$ cat src/rtl/lsu_stage.sv
// lsu_stage: memory-access stage between EX/MEM and MEM/WB.
// Loads and stores use a request/grant/read-valid data bus. While an access
// is in flight the stage holds the upstream pipeline through stall_out.
// The stage also steers byte lanes, sign/zero-extends loads and aborts a bus
// access that takes too long.
//
// Optional feature macro: LSU_MISALIGN_TRAP_EN
//   defined   : misaligned half/word accesses skip the bus and raise
//               misaligned_out with write-back suppressed.
//   undefined : misaligned_out stays 0. A half access uses only a[1] and a
//               word access forces a=0, so the access proceeds as aligned.
module lsu_stage #(
    parameter int ADDR_W  = 32,
    parameter int TIMEOUT = 255
) (
    input  logic              clk,
    input  logic              rst,
    input  logic              valid_in,
    input  logic              reg_write_in,
    input  logic              mem_to_reg_in,
    input  logic              load_in,
    input  logic              store_enable_in,
    input  logic              is_unsigned_in,
    input  logic [1:0]        mem_size_in,
    input  logic [31:0]       alu_result_in,
    input  logic [31:0]       write_data_in,
    input  logic [31:0]       pc_plus_4_in,
    input  logic [4:0]        rd_in,
    output logic              stall_out,
    output logic              bus_req,
    output logic              bus_we,
    output logic [ADDR_W-1:0] bus_addr,
    output logic [3:0]        bus_be,
    output logic [31:0]       bus_wdata,
    input  logic              bus_gnt,
    input  logic              bus_rvalid,
    input  logic [31:0]       bus_rdata,
    output logic              wb_valid,
    output logic              reg_write_out,
    output logic              mem_to_reg_out,
    output logic [31:0]       alu_result_out,
    output logic [31:0]       mem_data_out,
    output logic [31:0]       pc_plus_4_out,
    output logic [4:0]        rd_out,
    output logic              misaligned_out,
    output logic              bus_err_out
);

    // The counter must hold values up to TIMEOUT-1 before the abort fires.
    localparam int CNT_W = $clog2(TIMEOUT + 1);

    typedef enum logic [1:0] {
        S_IDLE = 2'd0,
        S_REQ  = 2'd1,
        S_WAIT = 2'd2,
        S_DONE = 2'd3
    } state_t;

    state_t state_q;
    state_t state_d;

    // Decode of the instruction currently in the EX/MEM slot.
    logic        mem_op;
    logic        store_op;
    logic [1:0]  a_raw;
    logic [1:0]  a_eff;
    logic [3:0]  be_calc;
    logic [31:0] wdata_calc;
    logic        misalign_calc;
    logic        trap_now;

    // Operands latched when the access is accepted. The pipeline upstream is
    // frozen during the access, but holding a private copy keeps the bus
    // stable even if upstream misbehaves.
    logic        load_q;
    logic        store_q;
    logic        uns_q;
    logic [1:0]  size_q;
    logic [1:0]  a_q;
    logic [31:0] addr_q;
    logic [3:0]  be_q;
    logic [31:0] wdata_q;
    logic        rw_q;
    logic        m2r_q;
    logic [31:0] alu_q;
    logic [31:0] pc_q;
    logic [4:0]  rd_q;

    logic [CNT_W-1:0] cnt_q;
    logic             timeout_hit;
    logic             complete_ok;
    logic             abort;

    // Shift the addressed byte/half down to bit 0, then extend it to 32 bits.
    function automatic logic [31:0] format_load(
        input logic [31:0] rdata,
        input logic [1:0]  a,
        input logic [1:0]  size,
        input logic        uns
    );
        logic [31:0] sh;
        sh = rdata >> {a, 3'b000};
        case (size)
            2'b00:   format_load = uns ? {24'h0, sh[7:0]}  : {{24{sh[7]}}, sh[7:0]};
            2'b01:   format_load = uns ? {16'h0, sh[15:0]} : {{16{sh[15]}}, sh[15:0]};
            default: format_load = sh;
        endcase
    endfunction

    // Lane steering and alignment check for the incoming instruction.
    always_comb begin
        mem_op        = valid_in & (load_in | store_enable_in);
        store_op      = store_enable_in & ~load_in;
        a_raw         = alu_result_in[1:0];
        a_eff         = 2'b00;
        be_calc       = 4'b1111;
        wdata_calc    = write_data_in;
        misalign_calc = 1'b0;
        case (mem_size_in)
            2'b00: begin
                a_eff      = a_raw;
                be_calc    = 4'b0001 << a_raw;
                wdata_calc = {4{write_data_in[7:0]}};
            end
            2'b01: begin
                a_eff      = {a_raw[1], 1'b0};
                be_calc    = 4'b0011 << {a_raw[1], 1'b0};
                wdata_calc = {2{write_data_in[15:0]}};
            end
            default: begin
                a_eff      = 2'b00;
                be_calc    = 4'b1111;
                wdata_calc = write_data_in;
            end
        endcase
`ifdef LSU_MISALIGN_TRAP_EN
        if ((mem_size_in == 2'b01 && a_raw[0]) ||
            (mem_size_in[1] && a_raw != 2'b00)) begin
            misalign_calc = 1'b1;
        end
`endif
        trap_now = mem_op & misalign_calc;
    end

    // Completion and abort conditions of an in-flight bus access.
    always_comb begin
        timeout_hit = (cnt_q == CNT_W'(TIMEOUT - 1));
        complete_ok = 1'b0;
        if (state_q == S_REQ && bus_gnt && (store_q || bus_rvalid)) begin
            complete_ok = 1'b1;
        end
        if (state_q == S_WAIT && bus_rvalid) begin
            complete_ok = 1'b1;
        end
        abort = (state_q == S_REQ || state_q == S_WAIT) && timeout_hit && !complete_ok;
    end

    // State register.
    always_ff @(posedge clk or negedge rst) begin
        if (!rst) begin
            state_q <= S_IDLE;
        end else begin
            state_q <= state_d;
        end
    end

    // Next-state logic.
    always_comb begin
        state_d = state_q;
        case (state_q)
            S_IDLE: begin
                if (mem_op) begin
                    state_d = trap_now ? S_DONE : S_REQ;
                end
            end
            S_REQ: begin
                if (complete_ok || abort) begin
                    state_d = S_DONE;
                end else if (bus_gnt) begin
                    state_d = S_WAIT;
                end
            end
            S_WAIT: begin
                if (complete_ok || abort) begin
                    state_d = S_DONE;
                end
            end
            default: state_d = S_IDLE;
        endcase
    end

    // FSM outputs: pipeline stall and the bus request signals. Bus fields are
    // forced to zero outside REQ so they read as zero during reset and idle.
    always_comb begin
        stall_out = 1'b0;
        bus_req   = 1'b0;
        bus_we    = 1'b0;
        bus_addr  = '0;
        bus_be    = 4'b0000;
        bus_wdata = 32'h0;
        case (state_q)
            S_IDLE: stall_out = rst & mem_op;
            S_REQ: begin
                stall_out = 1'b1;
                bus_req   = 1'b1;
                bus_we    = store_q;
                bus_addr  = ADDR_W'(addr_q);
                bus_be    = be_q;
                bus_wdata = wdata_q;
            end
            S_WAIT:  stall_out = 1'b1;
            default: stall_out = 1'b0;
        endcase
    end

    // Capture the operands of a memory instruction when it is accepted.
    always_ff @(posedge clk) begin
        if (state_q == S_IDLE && mem_op) begin
            load_q  <= load_in;
            store_q <= store_op;
            uns_q   <= is_unsigned_in;
            size_q  <= mem_size_in;
            a_q     <= a_eff;
            addr_q  <= {alu_result_in[31:2], 2'b00};
            be_q    <= be_calc;
            wdata_q <= wdata_calc;
            rw_q    <= reg_write_in;
            m2r_q   <= mem_to_reg_in;
            alu_q   <= alu_result_in;
            pc_q    <= pc_plus_4_in;
            rd_q    <= rd_in;
        end
    end

    // Bus timeout counter: cleared while idle, counts every REQ/WAIT cycle.
    always_ff @(posedge clk or negedge rst) begin
        if (!rst) begin
            cnt_q <= '0;
        end else if (state_q == S_REQ || state_q == S_WAIT) begin
            cnt_q <= cnt_q + CNT_W'(1);
        end else begin
            cnt_q <= '0;
        end
    end

    // MEM/WB output register. The valid bit and the exception flags default to
    // 0 every cycle, so they are high only for the single update that carries
    // a result.
    always_ff @(posedge clk or negedge rst) begin
        if (!rst) begin
            wb_valid       <= 1'b0;
            reg_write_out  <= 1'b0;
            mem_to_reg_out <= 1'b0;
            alu_result_out <= 32'h0;
            mem_data_out   <= 32'h0;
            pc_plus_4_out  <= 32'h0;
            rd_out         <= 5'h0;
            misaligned_out <= 1'b0;
            bus_err_out    <= 1'b0;
        end else begin
            wb_valid       <= 1'b0;
            misaligned_out <= 1'b0;
            bus_err_out    <= 1'b0;
            case (state_q)
                S_IDLE: begin
                    if (!mem_op) begin
                        wb_valid       <= valid_in;
                        reg_write_out  <= reg_write_in;
                        mem_to_reg_out <= mem_to_reg_in;
                        alu_result_out <= alu_result_in;
                        mem_data_out   <= 32'h0;
                        pc_plus_4_out  <= pc_plus_4_in;
                        rd_out         <= rd_in;
                    end else if (trap_now) begin
                        wb_valid       <= 1'b1;
                        reg_write_out  <= 1'b0;
                        mem_to_reg_out <= mem_to_reg_in;
                        alu_result_out <= alu_result_in;
                        mem_data_out   <= 32'h0;
                        pc_plus_4_out  <= pc_plus_4_in;
                        rd_out         <= rd_in;
                        misaligned_out <= 1'b1;
                    end
                end
                S_REQ, S_WAIT: begin
                    if (complete_ok) begin
                        wb_valid       <= 1'b1;
                        reg_write_out  <= rw_q;
                        mem_to_reg_out <= m2r_q;
                        alu_result_out <= alu_q;
                        mem_data_out   <= load_q ? format_load(bus_rdata, a_q, size_q, uns_q) : 32'h0;
                        pc_plus_4_out  <= pc_q;
                        rd_out         <= rd_q;
                    end else if (abort) begin
                        wb_valid       <= 1'b1;
                        reg_write_out  <= 1'b0;
                        mem_to_reg_out <= m2r_q;
                        alu_result_out <= alu_q;
                        mem_data_out   <= 32'h0;
                        pc_plus_4_out  <= pc_q;
                        rd_out         <= rd_q;
                        bus_err_out    <= 1'b1;
                    end
                end
                default: ;
            endcase
        end
    end

endmodule

$ cat config.mk
export PLATFORM = asap7
export DESIGN_NAME = lsu_stage
export DESIGN_NICKNAME = d
export VERILOG_FILES = /design/src/rtl/lsu_stage.sv
export SDC_FILE = /design/constraint.sdc
export NUM_CORES = 1
export LEC_CHECK = 0
export ABC_AREA = 1
export BUFFER_PORTS_ARGS = -buffer_cell BUFx4_ASAP7_75t_R
export CORE_MARGIN = 1.5
export CORE_UTILIZATION = 50
export CORNER = TC
export DETAILED_ROUTE_END_ITERATION = 10
export PLACE_DENSITY = 0.87
export SLEW_MARGIN = 10
export SYNTH_ARGS = -nofsm -noshare
export SYNTH_HDL_FRONTEND = slang
export SYNTH_SLANG_ARGS = --single-unit
$ cat constraint.sdc
# times in ps, capacitances in fF
create_clock -name clk -period 350 [get_ports clk]
set_clock_uncertainty 15 [all_clocks]
set_input_delay 35 -clock clk [delete_from_list [all_inputs] [get_ports clk]]
set_output_delay 35 -clock clk [all_outputs]
set_load 1 [all_outputs]
==> results of run 1 <==
==> synth_stat cells <==
master / instances
AO21x1: 214
OA21x2: 11
AND5x1: 1
OAI21x1: 68
BUFx2: 85
NAND3x1: 3
XNOR2x2: 1
NOR2x1: 415
AND3x1: 17
OR2x2: 8
AOI21x1: 15
BUFx6f: 1
DFFHQNx1: 114
TIEHIx1: 1
TIELOx1: 1
OR3x1: 1
NAND2x1: 36
AO221x1: 11
AND2x2: 25
NOR3x1: 71
BUFx3: 7
INVx2: 1
AOI22x1: 1
DFFASRHQNx1: 115
INVx1: 145
OA22x2: 1
BUFx4f: 3
AOI211x1: 1
AND4x1: 1
AO22x1: 12
==> final timing paths <==
kind | startpoint | slack, ps | cells past startpoint | to
worst min-delay path | bus_rdata[23] | 2 | 6 | mem_data_out[7]
worst min register to register | mem_data_out[25] | 41 | 1 | mem_data_out[25]
min in group asynchronous | rst | 7 | 5 | mem_data_out[14]
worst max register to register | state_q[0] | -11 | 10 | alu_result_out[9]
max in group asynchronous | rst | 235 | 5 | pc_plus_4_out[11]
worst max-delay path | state_q[0] | -11 | 10 | alu_result_out[9]
==> per-layer routing <==
metal	global-route usage [%]	vias to the layer above	share of wire, %
M1	-	6047	-
M4	4.194	335	13
M6	0.01284	6	0.016
M3	28.24	1529	52
M7	0.1638	-	0.21
M5	4.050	6	6.6
M2	26.01	8961	29
==> power by group through the flow <==
stage | registers (mW) | logic (mW) | clock network (mW)
2_1_floorplan | 1.66 | 2.77 | 0
3_3_place_gp | 1.70 | 3.48 | 0
3_5_place_dp | 1.70 | 3.53 | 0
4_1_cts | 1.69 | 4.04 | 0.665
5_1_grt | 1.77 | 5.05 | 0.696
6_report | 1.75 | 4.89 | 0.672
==> cell usage in the layout, fill, tap and decap left out, types with 4 or more instances in the layout <==
master       Yosys  routed
AND2x2          25      25
AND3x1          17      17
AO21x1         214     210
AO21x2           0       4
AO221x1         11      11
AO22x1          12      12
AOI21x1         15      15
BUFx10           0       5
BUFx12f          0       9
BUFx16f          0      10
BUFx2           85     458
BUFx24           0       6
BUFx3            7      31
BUFx4            0     269
BUFx4f           3      16
BUFx6f           1      55
BUFx8            0      30
DFFASRHQNx1    115     115
DFFHQNx1       114     114
INVx1          145     141
INVx2            1       4
NAND2x1         36      32
NAND2x2          0       4
NOR2x1         415     286
NOR2x2           0     129
NOR3x1          71      59
NOR3x2           0      12
OA21x2          11      11
OAI21x1         68      68
OR2x2            8       8
TIEHIx1          1     115
==> flip-flops by register name, summed over array words and instances (netlist names), 4 cells and up <==
register	count
pc_plus_4_out	32
rd_out	5
be_q	4
alu_q	32
pc_q	32
alu_result_out	32
wdata_q	32
cnt_q	8
rd_q	5
mem_data_out	32
==> layout make-up <==
type | count | area (um2)
fillers | 1198 | 73.63
inverters | 146 | 6.474
well taps | 138 | 4.024
clock buffers | 52 | 7.363
multi-input cells | 913 | 98.85
repair buffers | 838 | 80.77
flip-flops and latches | 229 | 76.84
tie cells | 118 | 5.161
==> metrics by stage <==
step	setup slack, ps	hold WS [ps]
finish	-11.09	2.374
global route	-23.04	-1.125
CTS	-4.797	-24.49
detailed placement	3.484	38.84
global placement	13.82	38.47
floorplan	10.20	-1.163
==> cell families (layout without fill, tap and decap cells) <==
group           Yosys count  count (layout)  synth area share [%]
simple gates            578             578                 31.12
compound gates          334             334                 18.43
buf+inv                 242            1036                 7.616
flops                   229             229                 42.70
other cells               2             118               0.04861
xor+xnor                  1               1               0.08912
==> worst max-delay path, delay by kind of cell (launching register included) <==
family	cells	cell delay (ps)
AND/OR/NAND/NOR	5	102
flip-flops	1	70
buffers and inverters	4	99
AO/OA/AOI/OAI	1	24
==> repair_timing <==
item / 4_1_cts / 5_1_grt
endpoints found under the hold margin: 336 / 58
hold buffers: 394 / 52
cloned: 9 / 13
pin swaps: 6 / 18
resized for setup: 77 / 215
setup endpoints to repair: 70 / 174
setup buffers: 17 / 8
==> flow_summary.yaml, run 1 <==
clock_tree:
  numCtsBuffers: 28
  clock_latency_ps: 101
  cts_sinks: 229
  clockBufferDepth: 3
  cts_tree: "done"
  path_clk_slew_ps: 16
  h-tree-depth: 1
  cts_root_buf: "BUFx4"
drt:
  wl_m2_um: 1765
  dr_wl_m3_um: 3182
  drtIter0Drc: 260
  vias: 16880
  wl_per_cell_um: 2.536
  drt-total-wl_um: 6172
  vias_per_cell: 6.937
  drtPass1Iterations: 4
  drcViolationCount: 0
  ant_nets: 0
  dr_wl_m4_um: 801
floorplan:
  die_h_um: 21.97
  die-area_um2: 482.7
  core-area_um2: 353.1
  io_pins: 322
  die_w_um: 21.97
  rows: 69
  start_util_pct: 50.96
run_status:
  violations: "setup timing"
  status: "complete, but fails checks"
setup_path:
  crit_top_cell: "NOR2x2"
  worstPathCellList: "INVx2 -> NAND2x2 -> BUFx6f -> BUFx3 -> OAI21x1 -> NOR3x2 -> NOR2x2 -> BUFx24 -> NOR2x2 -> NOR2x1"
  worst-endpoint-arrival_ps: 424
  slowest_delay_ps: 70
  worstPathRequired_ps: 413
  critPathLaunchType: "register"
  slowest_stage: "DFFASRHQNx1"
  critPathCaptureType: "register"
  critPathMaxFanout: 23
  path_class: "register to register"
yosys:
  seq_area_frac_synth_pct: 42.70
  synth_top_cell_by_area: "DFFASRHQNx1"
  synth_cells: 1386
  synthesis.area_um2: 180.0
  synth.area.top_cells: "DFFASRHQNx1 24%, NOR2x1 20%, DFFHQNx1 18%, AO21x1 10%, NOR3x1 6.3%"
  syn_area_per_cell_um2: 0.1298
  ys.warnings.count: 1
  synth_top_area_share_pct: 24.22
  yosysUniqueCellTypes: 30
  ys_ff_latch: 229
grt:
  grt_pass1_vias: 15250
  grtUsageTotal_pct: 12.92
  grt_max_degree: 144
  grt_pass1_wl_um: 8109
  grt_overflow: 0
power_and_ir_drop:
  cellLeakagePower_nw: 234.6
  swShare_pct: 44.00
  max-vdd-ir-drop_mv: 10.71
  p_sw_mw: 3.219
  cell_internal_pwr_mw: 4.097
  power_frac_clock_pct: 9.2
  power_mw: 7.317
  comb_power_share_pct: 66.8
  power_density_nw_per_um2: 26180
  seq_power_share_pct: 24.0
finish:
  nets: 2419
  area_growth_syn_to_layout_pct: 55.30
  fin_util_pct: 79.15
  finalNonFillerCells: 2434
  insertedDiodeCount: 0
  final_layout_size_suffix_gt1_share_pct: 47.52
  final_area_um2: 279.5
place:
  numPlacedInstances: 1891
  port_buffers: 318
  dpl.hpwl_um: 3115
  postPlaceCellArea_um2: 219.0
  place_congestion: 0.5774
sta:
  min_period_ps: 361.1
  fin_crit_sh_pct: 103.2
  rsz0062_at_grt: "yes"
  setup_viol: 73
  worst_slew_pin_slew_ps: 262.9
  drv_slew: 0
  fin_setup_tns_ps: -279.5
  hold_viol: 0
  slew_headroom_pct: 17.85
  fin_ws_ps: -11.09
  clock.fmax_mhz: 2769
run:
  drv_cap: 0
hold_path:
  hp-class: "input pin to register"
No activity file was read; power rests on OpenSTA's default activity.
==> inputs of run 2 (changes only) <==
Settings changed: SKIP_CTS_REPAIR_TIMING set to 1.
==> flow_summary.yaml, run 2 (synthesis results as in run 1) <==
floorplan:
  core-area_um2: 353.1
  die-area_um2: 482.7
  io_pins: 322
  rows: 69
  die_w_um: 21.97
  die_h_um: 21.97
  start_util_pct: 50.96
run_status:
  violations: "hold timing, setup timing"
  status: "complete, but fails checks"
setup_path:
  critPathCaptureType: "output port"
  critPathLaunchType: "register"
  worstPathRequired_ps: 300
  slowest_stage: "DFFASRHQNx1"
  crit_top_cell: "BUFx3"
  path_class: "register to output port"
  critPathMaxFanout: 5
  slowest_delay_ps: 68
  worst-endpoint-arrival_ps: 325
  r2r_cells: 8
  worstPathCellList: "BUFx3 -> BUFx3 -> XNOR2x2 -> INVx2 -> BUFx6f -> AO21x1 -> BUFx4f"
clock_tree:
  path_clk_slew_ps: 16
  h-tree-depth: 1
  numCtsBuffers: 28
  cts_root_buf: "BUFx4"
  clockBufferDepth: 3
  clock_latency_ps: 101
  cts_tree: "done"
  cts_sinks: 229
sta:
  fin_setup_tns_ps: -1381
  clock.fmax_mhz: 2667
  min_period_ps: 374.9
  fin_ws_ps: -24.90
  holdWs_ps: -21.14
  worst_slew_pin_slew_ps: 238.3
  rsz0062_at_grt: "yes"
  setup_viol: 101
  fin_crit_sh_pct: 107.1
  hold_viol: 21
  slew_headroom_pct: 25.52
  drv_slew: 0
finish:
  finalNonFillerCells: 2407
  insertedDiodeCount: 0
  nets: 2392
  final_layout_size_suffix_gt1_share_pct: 42.88
  layout_commonest_cell: "BUFx2"
  fin_util_pct: 77.26
  nFillCells: 1320
  area_growth_syn_to_layout_pct: 51.59
  final_area_um2: 272.8
  multi_input_area_um2: 93.88
  regArea_um2: 76.84
  final_cell_mix: "415 x BUFx2, 378 x NOR2x1, 307 x BUFx4, 207 x AO21x1, 144 x INVx1"
grt:
  grtUsagem3_pct: 20.65
  grtUsageTotal_pct: 10.27
  grtUsagem2_pct: 21.69
  grt_max_degree: 144
  grt_pass1_wl_um: 6523
  gr-max-usage-layer: "M2"
  gr-usage-m4_pct: 4.378
  grt_overflow: 0
  grt_pass1_vias: 12250
power_and_ir_drop:
  max-vdd-ir-drop_mv: 12.24
  cellLeakagePower_nw: 226.3
  power_mw: 7.259
  power_density_nw_per_um2: 26610
place:
  postPlaceCellArea_um2: 219.0
  dp_slack_ps: 3.484
  port_buffers: 318
  numPlacedInstances: 1891
  dpl.hpwl_um: 3115
  place_congestion: 0.5774
drt:
  drcViolationCount: 0
  drt-total-wl_um: 5997
  vias: 16790
  dr_wl_m4_um: 813
  drtIter0Drc: 349
  ant_nets: 0
  vias_per_cell: 6.977
  drtPass1Iterations: 4
  wl_m2_um: 1710
  wl_per_cell_um: 2.491
  dr_wl_m3_um: 3117
hold_path:
  hp-class: "input pin to register"
  hold_depth: 5
run:
  drv_cap: 0
## run 2: cell types whose count changed in the layout (fill, tap and decap cells not counted), sizes merged
cell	previous run	this run
BUF	890	863
## run 2: final timing paths
path / startpoint / endpoint / slack [ps]
min reg2reg: be_q[2] / be_q[2] / 39
max in group asynchronous: rst / cnt_q[4] / 216
min: bus_rdata[7] / mem_data_out[7] / -21
min in group asynchronous: rst / mem_data_out[15] / 11
max reg2reg: state_q[1] / pc_plus_4_out[11] / -19
max: state_q[1] / stall_out / -25
## run 2: metal layers
metal,part of all wire (%),up-vias
M7,0.15,-
M6,0,4
M5,5.8,4
M4,14,335
M3,52,1552
M2,29,8908
M1,-,5990
## run 2: worst max-delay path: cells and delay by family (launching register included)
family	cells	cell delay (ps)
XOR/XNOR	1	32
flip-flops	1	68
buffers and inverters	5	98
AO/OA/AOI/OAI	1	24
## run 2: cell type report
cell class | instances | share of cell area (%)
clock buffer | 52 | 2.699
tap | 138 | 1.475
inverter | 146 | 2.352
timing repair buffer | 811 | 29.00
multi-input combinational | 913 | 34.41
sequential | 229 | 28.17
tie | 118 | 1.892
## run 2: power by group
| group | internal (mW) | total (mW) | switching (mW) |
|---|---|---|---|
| logic | 2.37 | 4.87 | 2.50 |
| clock network | 0.381 | 0.670 | 0.289 |
| registers | 1.41 | 1.72 | 0.308 |
